$ cat src/rtl/matrix_loader_pkg.sv
// -----------------------------------------------------------------------------
// matrix_pkg
// Shared definitions for the matrix loader and its stream interface:
//   ELEM_W / DIM / MAT_W   element width, matrix dimension, assembled width
//   NUM_ELEM / IDX_W       element count and width of an element index
//   MEM_LATCH / MEM_LOAD   encodings of the matrix memory's memory_state input
//   loader_state_t         loader FSM states
//   map_pos()              stream index -> storage position
// Optional build macro: MATRIX_LOADER_TRANSPOSE_EN selects transposed storage
// in map_pos(); without it storage is row-major (identity mapping).
// -----------------------------------------------------------------------------
package matrix_pkg;

  localparam int ELEM_W   = 16;
  localparam int DIM      = 4;
  localparam int MAT_W    = ELEM_W * DIM * DIM;
  localparam int NUM_ELEM = DIM * DIM;
  localparam int IDX_W    = $clog2(NUM_ELEM);

  localparam logic MEM_LATCH = 1'b0;
  localparam logic MEM_LOAD  = 1'b1;

  typedef enum logic [1:0] {
    IDLE   = 2'd0,
    FILL   = 2'd1,
    COMMIT = 2'd2
  } loader_state_t;

  // Storage position of row-major stream element idx.
  function automatic logic [IDX_W-1:0] map_pos(input logic [IDX_W-1:0] idx);
`ifdef MATRIX_LOADER_TRANSPOSE_EN
    // Row r, column c of the stream lands at row c, column r of storage.
    map_pos = IDX_W'((int'(idx) % DIM) * DIM + (int'(idx) / DIM));
`else
    map_pos = idx;
`endif
  endfunction

endpackage

$ cat src/rtl/matrix_loader_if.sv
// -----------------------------------------------------------------------------
// matrix_loader_if
// Valid/ready element stream into the matrix loader.
//   in_valid  producer -> loader  in_data holds a valid element
//   in_data   producer -> loader  element value (row-major, element 0 first)
//   in_ready  loader -> producer  loader accepts an element this cycle
// Modports: master = element producer, slave = matrix loader.
// -----------------------------------------------------------------------------
interface matrix_loader_if;
  import matrix_pkg::*;

  logic              in_valid;
  logic [ELEM_W-1:0] in_data;
  logic              in_ready;

  modport master (
    output in_valid,
    output in_data,
    input  in_ready
  );

  modport slave (
    input  in_valid,
    input  in_data,
    output in_ready
  );

endinterface

$ cat src/rtl/matrix_loader.sv
// -----------------------------------------------------------------------------
// matrix_loader
// Assembles a DIM x DIM matrix of ELEM_W-bit elements from a valid/ready
// stream and issues a single-cycle load to the downstream matrix storage
// register once the last element has arrived.
// Ports:
//   CLK           clock, rising edge
//   reset         synchronous, active-high reset
//   start         begin a new fill (honoured only in IDLE)
//   abort         abandon the current fill (FILL only); no load issued
//   s_if          element stream (slave side: in_valid, in_data, in_ready)
//   Min           assembled matrix, to the memory Min input
//   memory_state  MEM_LATCH / MEM_LOAD, to the memory memory_state input
//   busy          high in FILL and COMMIT
//   done          one-cycle pulse after a commit
//   elem_idx      index of the next element to be accepted
// Optional build macro: MATRIX_LOADER_TRANSPOSE_EN (transposed storage,
// handled by matrix_pkg::map_pos; timing is identical in both builds).
// All outputs are registered.
// -----------------------------------------------------------------------------
module matrix_loader
  import matrix_pkg::*;
(
  input  logic             CLK,
  input  logic             reset,
  input  logic             start,
  input  logic             abort,
  matrix_loader_if.slave   s_if,
  output logic [MAT_W-1:0] Min,
  output logic             memory_state,
  output logic             busy,
  output logic             done,
  output logic [IDX_W-1:0] elem_idx
);

  loader_state_t    r_state;
  logic [MAT_W-1:0] r_min;
  logic [IDX_W-1:0] r_elem_idx;
  logic             r_in_ready;
  logic             r_mem_state;
  logic             r_busy;
  logic             r_done;

  logic [IDX_W-1:0] w_pos;
  logic             w_xfer;

  assign w_pos  = map_pos(r_elem_idx);
  assign w_xfer = s_if.in_valid && r_in_ready;

  always_ff @(posedge CLK) begin
    if (reset) begin
      r_state     <= IDLE;
      r_min       <= '0;
      r_elem_idx  <= '0;
      r_in_ready  <= 1'b0;
      r_mem_state <= MEM_LATCH;
      r_busy      <= 1'b0;
      r_done      <= 1'b0;
    end else begin
      r_done <= 1'b0;
      case (r_state)
        IDLE: begin
          r_mem_state <= MEM_LATCH;
          // Min is left untouched: each element slot is overwritten on arrival.
          if (start) begin
            r_state    <= FILL;
            r_elem_idx <= '0;
            r_in_ready <= 1'b1;
            r_busy     <= 1'b1;
          end
        end

        FILL: begin
          // abort takes priority over a simultaneous transfer.
          if (abort) begin
            r_state    <= IDLE;
            r_elem_idx <= '0;
            r_in_ready <= 1'b0;
            r_busy     <= 1'b0;
          end else if (w_xfer) begin
            r_min[ELEM_W*int'(w_pos) +: ELEM_W] <= s_if.in_data;
            if (r_elem_idx == IDX_W'(NUM_ELEM - 1)) begin
              r_state     <= COMMIT;
              r_elem_idx  <= '0;
              r_in_ready  <= 1'b0;
              r_mem_state <= MEM_LOAD;
            end else begin
              r_elem_idx <= r_elem_idx + 1'b1;
            end
          end
        end

        COMMIT: begin
          // Load is held exactly one cycle; abort and start are ignored here.
          r_state     <= IDLE;
          r_mem_state <= MEM_LATCH;
          r_busy      <= 1'b0;
          r_done      <= 1'b1;
        end

        default: begin
          r_state     <= IDLE;
          r_in_ready  <= 1'b0;
          r_mem_state <= MEM_LATCH;
          r_busy      <= 1'b0;
        end
      endcase
    end
  end

  assign s_if.in_ready = r_in_ready;
  assign Min           = r_min;
  assign memory_state  = r_mem_state;
  assign busy          = r_busy;
  assign done          = r_done;
  assign elem_idx      = r_elem_idx;

endmodule

$ cat src/flat_wrapper.sv
// flat-port wrapper written by rule: the top's interface ports become plain ports
module matrix_loader_flat import matrix_pkg::*;
  (CLK, reset, start, abort, Min, memory_state, busy, done, elem_idx, s_if_in_valid, s_if_in_data, s_if_in_ready);
  matrix_loader_if s_if_i ();
  input  logic CLK;
  input  logic reset;
  input  logic start;
  input  logic abort;
  output logic [MAT_W-1:0] Min;
  output logic memory_state;
  output logic busy;
  output logic done;
  output logic [IDX_W-1:0] elem_idx;
  input wire logic [$bits(s_if_i.in_valid)-1:0] s_if_in_valid;
  input wire logic [$bits(s_if_i.in_data)-1:0] s_if_in_data;
  output wire logic [$bits(s_if_i.in_ready)-1:0] s_if_in_ready;
  assign s_if_i.in_valid = s_if_in_valid;
  assign s_if_i.in_data = s_if_in_data;
  assign s_if_in_ready = s_if_i.in_ready;
  matrix_loader u_core (.CLK(CLK), .reset(reset), .start(start), .abort(abort), .s_if(s_if_i), .Min(Min), .memory_state(memory_state), .busy(busy), .done(done), .elem_idx(elem_idx));
endmodule
$ cat config.mk
export PLATFORM = ihp-sg13g2
export DESIGN_NAME = matrix_loader_flat
export DESIGN_NICKNAME = d
export VERILOG_FILES = /design/src/rtl/matrix_loader_pkg.sv /design/src/rtl/matrix_loader_if.sv /design/src/rtl/matrix_loader.sv /design/src/flat_wrapper.sv
export SDC_FILE = /design/constraint.sdc
export NUM_CORES = 1
export LEC_CHECK = 0
export ABC_AREA = 0
export BUFFER_PORTS_ARGS = -buffer_cell sg13g2_buf_2
export CAP_MARGIN = 20
export CORE_MARGIN = 25
export CORE_UTILIZATION = 45
export DETAILED_ROUTE_END_ITERATION = 10
export GPL_TIMING_DRIVEN = 0
export PLACE_DENSITY = 0.72
export SLEW_MARGIN = 10
export SYNTH_ARGS = -nofsm -noshare
export SYNTH_HDL_FRONTEND = slang
export SYNTH_SLANG_ARGS = --single-unit
$ cat constraint.sdc
create_clock -name CLK -period 2.03 [get_ports CLK]
set_input_delay 0.203 -clock CLK [delete_from_list [all_inputs] [get_ports CLK]]
set_output_delay 0.203 -clock CLK [all_outputs]
set_load 0.02 [all_outputs]
==> flow_summary.json, run 1 <==
{
  "run_status": "completed",
  "critical_path.slowest_cell": "sg13g2_nor4_2",
  "antenna_found_initial": 0,
  "timing.setup.critical_path_class": "reg -> reg",
  "intPower_w": 0.01041,
  "synth_instances": 1098,
  "p_comb_frac": 0.024,
  "path_delay_family": "buffers and inverters",
  "yosys_register_bits": 266,
  "rows": 58,
  "post_route_cells_drive_above_1_share": 0.2186,
  "post_synthesis_mean_instance_area_um2": 20.18,
  "setup-tns-final_ns": 0,
  "worstSkewPairLatency_ns": 0.31,
  "cts_tree": "done",
  "clockRootBuffer": "sg13g2_buf_8",
  "detailedRoute.firstIterationViolations": 513,
  "clock_sink_count": 266,
  "max_slew.worst_pin.slew_ns": 0.5916,
  "worstHoldStart": "s_if_in_data[11]",
  "area_of_combinational_cells_with_multiple_inputs_mm2": 0.007953,
  "leakagePower_nw": 1392,
  "number_of_library_cell_types_mapped_by_synthesis": 33,
  "grt_setup_unrepaired": "false",
  "seqCellArea_mm2": 0.01303,
  "finClkSkew_ns": 0.009414,
  "crit-reg2reg-launch": "u_core.r_state[1]",
  "fin_ws_ns": 0.1439,
  "place_worst_setup_slack_ns": 0.04785,
  "cell_total_after_placement": 1702,
  "worst-endpoint-required_ns": 2.21,
  "crit_path_capture_type": "register",
  "die_area_mm2": 0.07393,
  "finalCriticalPeriod_ns": 1.886,
  "viasPerCell": 5.522,
  "gp_congestion": 0.5723,
  "sequentialPowerShare": 0.579,
  "p_switching_w": 0.001879,
  "crit_path_frequent_cell": "sg13g2_buf_8",
  "max_cap_viol_count": 0,
  "drv_slew": 0,
  "clk_pin_slew_worst_paths_ns": 0.03,
  "synth-seq-area-share": 0.5881,
  "drt_drc_violations_left": 0,
  "cp_slowest_stage_delay_ns": 0.45,
  "grt_use_total": 0.1077,
  "fraction_of_the_cycle_the_final_worst_path_needs": 0.9291,
  "place.port_buffers": 273,
  "number_of_inserted_diodes": 0,
  "switching_share": 0.1529,
  "n_tap_cell": 0,
  "relSlewSlack": 0.7641,
  "drt-pass1-iter-count": 5,
  "netlist_area_mm2": 0.02216,
  "drv_fanout": 0,
  "critical_path_peak_fanout": 8,
  "grt_start_max_net_pins": 9,
  "cts_hold_buf": 0,
  "hold_viol": 0,
  "design_power_total_w": 0.01229,
  "vias": 9674,
  "timing.critical_path.from": "u_core.r_state[1]",
  "synth.yosys.warnings": 1,
  "gr-total-overflow": 0,
  "initial_core_util": 0.4568,
  "min_path_type": "in -> reg",
  "holdWs_ns": 0.1402,
  "nets": 1768,
  "cp.buffers_inverters": 6,
  "final-setup-viol-count": 0,
  "grt_pass1_wl_um": 86520,
  "detailed_place_hpwl_um": 48720,
  "layout.cells.non_filler": 1752,
  "power_frac_clock": 0.397,
  "cts_made_buffers": 43,
  "dieWidth_um": 271.9,
  "io_pins": 285,
  "drt-wirelength-per-cell_um": 34.92,
  "synthToLayoutAreaGrowth_pct": 31.37,
  "arrival_ns": 2.06,
  "die_h_um": 271.9,
  "ant_nets": 0,
  "htree_num_levels": 3,
  "first_global_vias": 10120,
  "cts-resized-gates": 0,
  "crit_path_cell_trace": "buf_16, nand2b_2, buf_8, buf_8, buf_1, nor4_2, buf_8, buf_1, nand2_1, a21oi_1",
  "fillers": 2547,
  "routed_wirelength_um": 61190,
  "clockBufferDepth": 3,
  "maxClockFrequency_mhz": 530.2,
  "core_mm2": 0.04851,
  "crit_start_category": "register",
  "cts.repair_timing.setup_buffer_count": 0,
  "ratio_of_total_power_to_cell_area_mw_per_mm2": 422.3,
  "ir_drop_mv": 8.195
}
[Yosys cell counts]
master             n  share of area
sg13g2_buf_1      67          0.022
sg13g2_a21oi_1    68          0.028
sg13g2_buf_16      2         0.0041
sg13g2_a221oi_1    2         0.0013
sg13g2_nand2_2     4         0.0020
sg13g2_nand2b_2    1        0.00066
sg13g2_buf_4       9         0.0059
sg13g2_nor2_1     15         0.0049
sg13g2_nand3b_1    1        0.00057
sg13g2_o21ai_1    22         0.0090
sg13g2_nor3_1      7         0.0029
sg13g2_or4_1       6         0.0039
sg13g2_mux2_2      6         0.0054
sg13g2_tiehi       1        0.00033
sg13g2_mux2_1    159           0.13
sg13g2_nand3_1    30          0.012
sg13g2_a21oi_2     1        0.00066
sg13g2_buf_8      10          0.011
sg13g2_and4_1      4         0.0026
sg13g2_nor4_2      6         0.0059
sg13g2_nor2b_1   185          0.076
sg13g2_and2_1     17         0.0070
sg13g2_nand4_1     8         0.0039
sg13g2_buf_2      20         0.0082
sg13g2_or2_1       1        0.00041
sg13g2_and3_1      6         0.0034
sg13g2_nor4_1      4         0.0020
sg13g2_inv_1       8         0.0020
sg13g2_nand2b_1    8         0.0033
sg13g2_a21o_1      9         0.0052
sg13g2_dfrbpq_1  266           0.59
sg13g2_nor3_2      1        0.00074
sg13g2_nand2_1   144          0.047
[metal layers]
layer | vias up | global-route usage | routed length (µm)
Metal5 | - | 0 | 31
Metal4 | 2 | 0.001641 | 1338
Metal3 | 190 | 0.1755 | 28020
Metal2 | 4591 | 0.2623 | 31800
Metal1 | 4891 | - | -
[worst min-delay path, stage by stage]
cell and delay, ns:
sg13g2_buf_2 0.10, sg13g2_nand3_1 0.05, sg13g2_a21oi_1 0.06
[metrics by stage]
stage	utilization	cell area, µm²
2_1_floorplan	-	24080
3_3_place_gp	0.5475	26560
3_5_place_dp	0.5573	27040
4_1_cts	0.6000	29110
5_1_grt	0.6000	29110
6_report	0.6000	29110
[sequential cells by signal, summed over array words and instances (netlist names)]
signal,flops
u_core.Min,256
u_core.s_if.in_ready,1
u_core.done,1
u_core.r_state,2
u_core.elem_idx,4
u_core.busy,1
u_core.memory_state,1
[area by class of cell]
type | count | area share
sequential | 266 | 0.4476
multi-input combinational | 715 | 0.2732
timing repair buffer | 339 | 0.1015
clock buffer | 50 | 0.07118
tie | 266 | 0.06632
buffer | 108 | 0.03864
inverter | 8 | 0.001496
[power groups by stage]
stage / logic (W) / clock network (W) / registers, W
floorplan: 0.000155 / 0 / 0.00717
global placement: 0.000258 / 0 / 0.00717
detailed placement: 0.000284 / 0 / 0.00717
CTS: 0.000285 / 0.00490 / 0.00711
global route: 0.000329 / 0.00510 / 0.00711
finish: 0.000297 / 0.00488 / 0.00711
[logic make-up (layout without fill, tap and decap cells)]
kind of cell / Yosys count / count (layout) / share of synthesized area
AOI/OAI and AO/OA: 102 / 102 / 0.04397
other: 1 / 266 / 0.0003275
buffers and inverters: 116 / 505 / 0.05273
and+or+nand+nor: 448 / 448 / 0.1793
DFF: 266 / 266 / 0.5881
muxes: 165 / 165 / 0.1356
[final timing paths]
| path | end | slack (ns) | depth (start not counted) |
|---|---|---|---|
| worst max register to register | u_core.Min[252] | 0.14 | 10 |
| worst max-delay path | u_core.Min[252] | 0.14 | 10 |
| worst min-delay path | u_core.Min[251] | 0.14 | 3 |
| worst min register to register | u_core.Min[116] | 0.29 | 2 |
[cells in the final DEF, fill, tap and decap left out, types with 30 or more instances in the layout]
cell	instances
sg13g2_tiehi	266
sg13g2_nand3_1	30
sg13g2_buf_1	133
sg13g2_nand2_1	144
sg13g2_buf_2	293
sg13g2_buf_16	43
sg13g2_a21oi_1	68
sg13g2_mux2_1	159
sg13g2_dfrbpq_1	266
sg13g2_nor2b_1	185
Power figures use the tool's default switching activity.
==> inputs of run 2 (changes only) <==
--- a/config.mk
+++ b/config.mk
@@ -13,6 +13,7 @@
 export DETAILED_ROUTE_END_ITERATION = 10
 export GPL_TIMING_DRIVEN = 0
 export PLACE_DENSITY = 0.72
+export SETUP_SLACK_MARGIN = 0.2
 export SLEW_MARGIN = 10
 export SYNTH_ARGS = -nofsm -noshare
 export SYNTH_HDL_FRONTEND = slang
==> run 2 against run 1 <==
  * Global-route usage is essentially flat
  * Clock-buffer cell count is the same
  * Critical path depth increased by 1
  * Largest power group unchanged
  * Largest cell class unchanged
  * Design area up 0.38%
  * Setup slack improved by 0.14 ns
  * Flip-flop and latch count stayed put
  * Power about the same
  * Clock skew hardly changed
  * Non-clock buffer count rose by 12
  * Via count decreased by 0.11%
  * Highest routed layer is now Metal4
==> flow_summary.json, run 2 (synthesized netlist as in run 1, its figures left out) <==
{
  "final-setup-viol-count": 0,
  "ir_drop_mv": 8.236,
  "fillers": 2541,
  "switching_share": 0.1535,
  "clock_sink_count": 266,
  "antenna_found_initial": 0,
  "crit-reg2reg-launch": "u_core.r_state[1]",
  "io_pins": 285,
  "critical_path_peak_fanout": 8,
  "grt-busiest-layer": "Metal2",
  "sequentialPowerShare": 0.578,
  "die_area_mm2": 0.07393,
  "timing.critical_path.from": "u_core.r_state[1]",
  "cts_tree": "done",
  "fraction_of_the_cycle_the_final_worst_path_needs": 0.8595,
  "place.port_buffers": 273,
  "setup-tns-final_ns": 0,
  "clockRootBuffer": "sg13g2_buf_8",
  "core_mm2": 0.04851,
  "drt_drc_violations_left": 0,
  "leakagePower_nw": 1386,
  "detailedRoute.firstIterationViolations": 556,
  "grt_use_total": 0.1077,
  "most_used_cells_in_the_layout_excluding_fill_and_tap_cells": "298 x sg13g2_buf_2, 266 x sg13g2_dfrbpq_1, 266 x sg13g2_tiehi",
  "drv_slew": 0,
  "finClkSkew_ns": 0.009708,
  "cts_hold_buf": 0,
  "routed_wirelength_um": 61290,
  "vias": 9663,
  "design_area_mm2": 0.02922,
  "drt-wirelength-per-cell_um": 34.74,
  "n_tap_cell": 0,
  "finalCriticalPeriod_ns": 1.745,
  "relSlewSlack": 0.8311,
  "clockBufferDepth": 3,
  "worst-endpoint-required_ns": 2.21,
  "arrival_ns": 1.92,
  "crit_start_category": "register",
  "worstHoldStart": "s_if_in_data[11]",
  "viasPerCell": 5.478,
  "synthToLayoutAreaGrowth_pct": 31.87,
  "crit_path_capture_type": "register",
  "grt_start_max_net_pins": 9,
  "holdWs_ns": 0.1327,
  "max_slew.worst_pin.slew_ns": 0.4236,
  "metal3_wirelength_um": 28090,
  "ant_nets": 0,
  "intPower_w": 0.01041,
  "ratio_of_total_power_to_cell_area_mw_per_mm2": 421.0,
  "largest_reg_flops": 256,
  "groute.layer.metal4.usage": 0.001641,
  "worstSkewPairLatency_ns": 0.31,
  "drv_fanout": 0,
  "min_path_type": "in -> reg",
  "first_global_vias": 10120,
  "metal3_demand_to_capacity_share_in_global_routing": 0.1755,
  "power_frac_clock": 0.398,
  "routed_length_on_metal4_um": 1370,
  "p_comb_frac": 0.024,
  "max_cap_viol_count": 0,
  "number_of_inserted_diodes": 0,
  "maxClockFrequency_mhz": 573.2,
  "grt_setup_unrepaired": "false",
  "post_route_cells_drive_above_1_share": 0.2217,
  "cts_made_buffers": 43,
  "instance_area_after_placement_mm2": 0.02704,
  "design_power_total_w": 0.01230,
  "grt_pass1_wl_um": 86550,
  "dieWidth_um": 271.9,
  "run_status": "completed",
  "drt-pass1-iter-count": 5,
  "timing.setup.critical_path_class": "reg -> reg",
  "die_h_um": 271.9,
  "nets": 1780,
  "clk_pin_slew_worst_paths_ns": 0.03,
  "detailed_place_hpwl_um": 48720,
  "initial_core_util": 0.4568,
  "most_common_cell_after_layout_fill_and_taps_aside": "sg13g2_buf_2",
  "metal2Wirelength_um": 31830,
  "hold_viol": 0,
  "grtUsagemetal2": 0.2623,
  "p_switching_w": 0.001888,
  "htree_num_levels": 3,
  "rows": 58,
  "gp_congestion": 0.5723,
  "gr-total-overflow": 0
}
run 2: final cells by class:
type,count,area (µm²),share of cell area
sequential,266,13030,0.4459
timing repair buffer,351,3052,0.1044
inverter,8,43.55,0.001490
multi-input combinational,715,7967,0.2726
clock buffer,50,2072,0.07091
tie,266,1931,0.06607
buffer,108,1125,0.03850
run 2: critical path, stage by stage, from the launching register on:
cell and delay, ns:
sg13g2_dfrbpq_1 0.22, sg13g2_buf_16 0.09, sg13g2_nand2b_2 0.08, sg13g2_buf_8 0.08
sg13g2_buf_8 0.07, sg13g2_buf_1 0.20, sg13g2_or4_1 0.16, sg13g2_buf_1 0.18
sg13g2_buf_2 0.14, sg13g2_buf_1 0.18, sg13g2_nand2_1 0.09, sg13g2_a21oi_1 0.10
run 2: worst paths after layout:
| check | to | depth (start not counted) | slack, ns |
|---|---|---|---|
| setup / recovery | u_core.Min[248] | 11 | 0.29 |
| hold / removal | u_core.Min[251] | 3 | 0.13 |
| setup reg to reg | u_core.Min[248] | 11 | 0.29 |
| hold reg to reg | u_core.Min[116] | 2 | 0.29 |
run 2: metal layers:
metal / up-vias / share of wire
Metal5: - / 0
Metal4: 0 / 0.022
Metal3: 181 / 0.46
Metal2: 4563 / 0.52
Metal1: 4919 / -
run 2: power by group through the flow:
| stage | clock [W] | combinational [W] | sequential (W) |
|---|---|---|---|
| after floorplan | 0 | 0.000155 | 0.00717 |
| after global placement | 0 | 0.000258 | 0.00717 |
| after detailed placement | 0 | 0.000284 | 0.00717 |
| after CTS | 0.00490 | 0.000285 | 0.00711 |
| after global routing | 0.00510 | 0.000329 | 0.00711 |
| final | 0.00489 | 0.000296 | 0.00711 |
run 2: metrics by stage:
stage               worst slack (ns)    util  instances
floorplan                     0.7124       -       1363
global placement              0.5000  0.5475       1636
detailed placement           0.04785  0.5573       1702
CTS                           0.2019  0.6002       1753
global route                  0.2003  0.6023       1764
finish                        0.2853  0.6023       1764
run 2: timing repair:
item,4_1_cts,5_1_grt
setup buffers,1,11
pin swaps,2,4
endpoints found under the setup margin,7,45
resized for setup,0,5
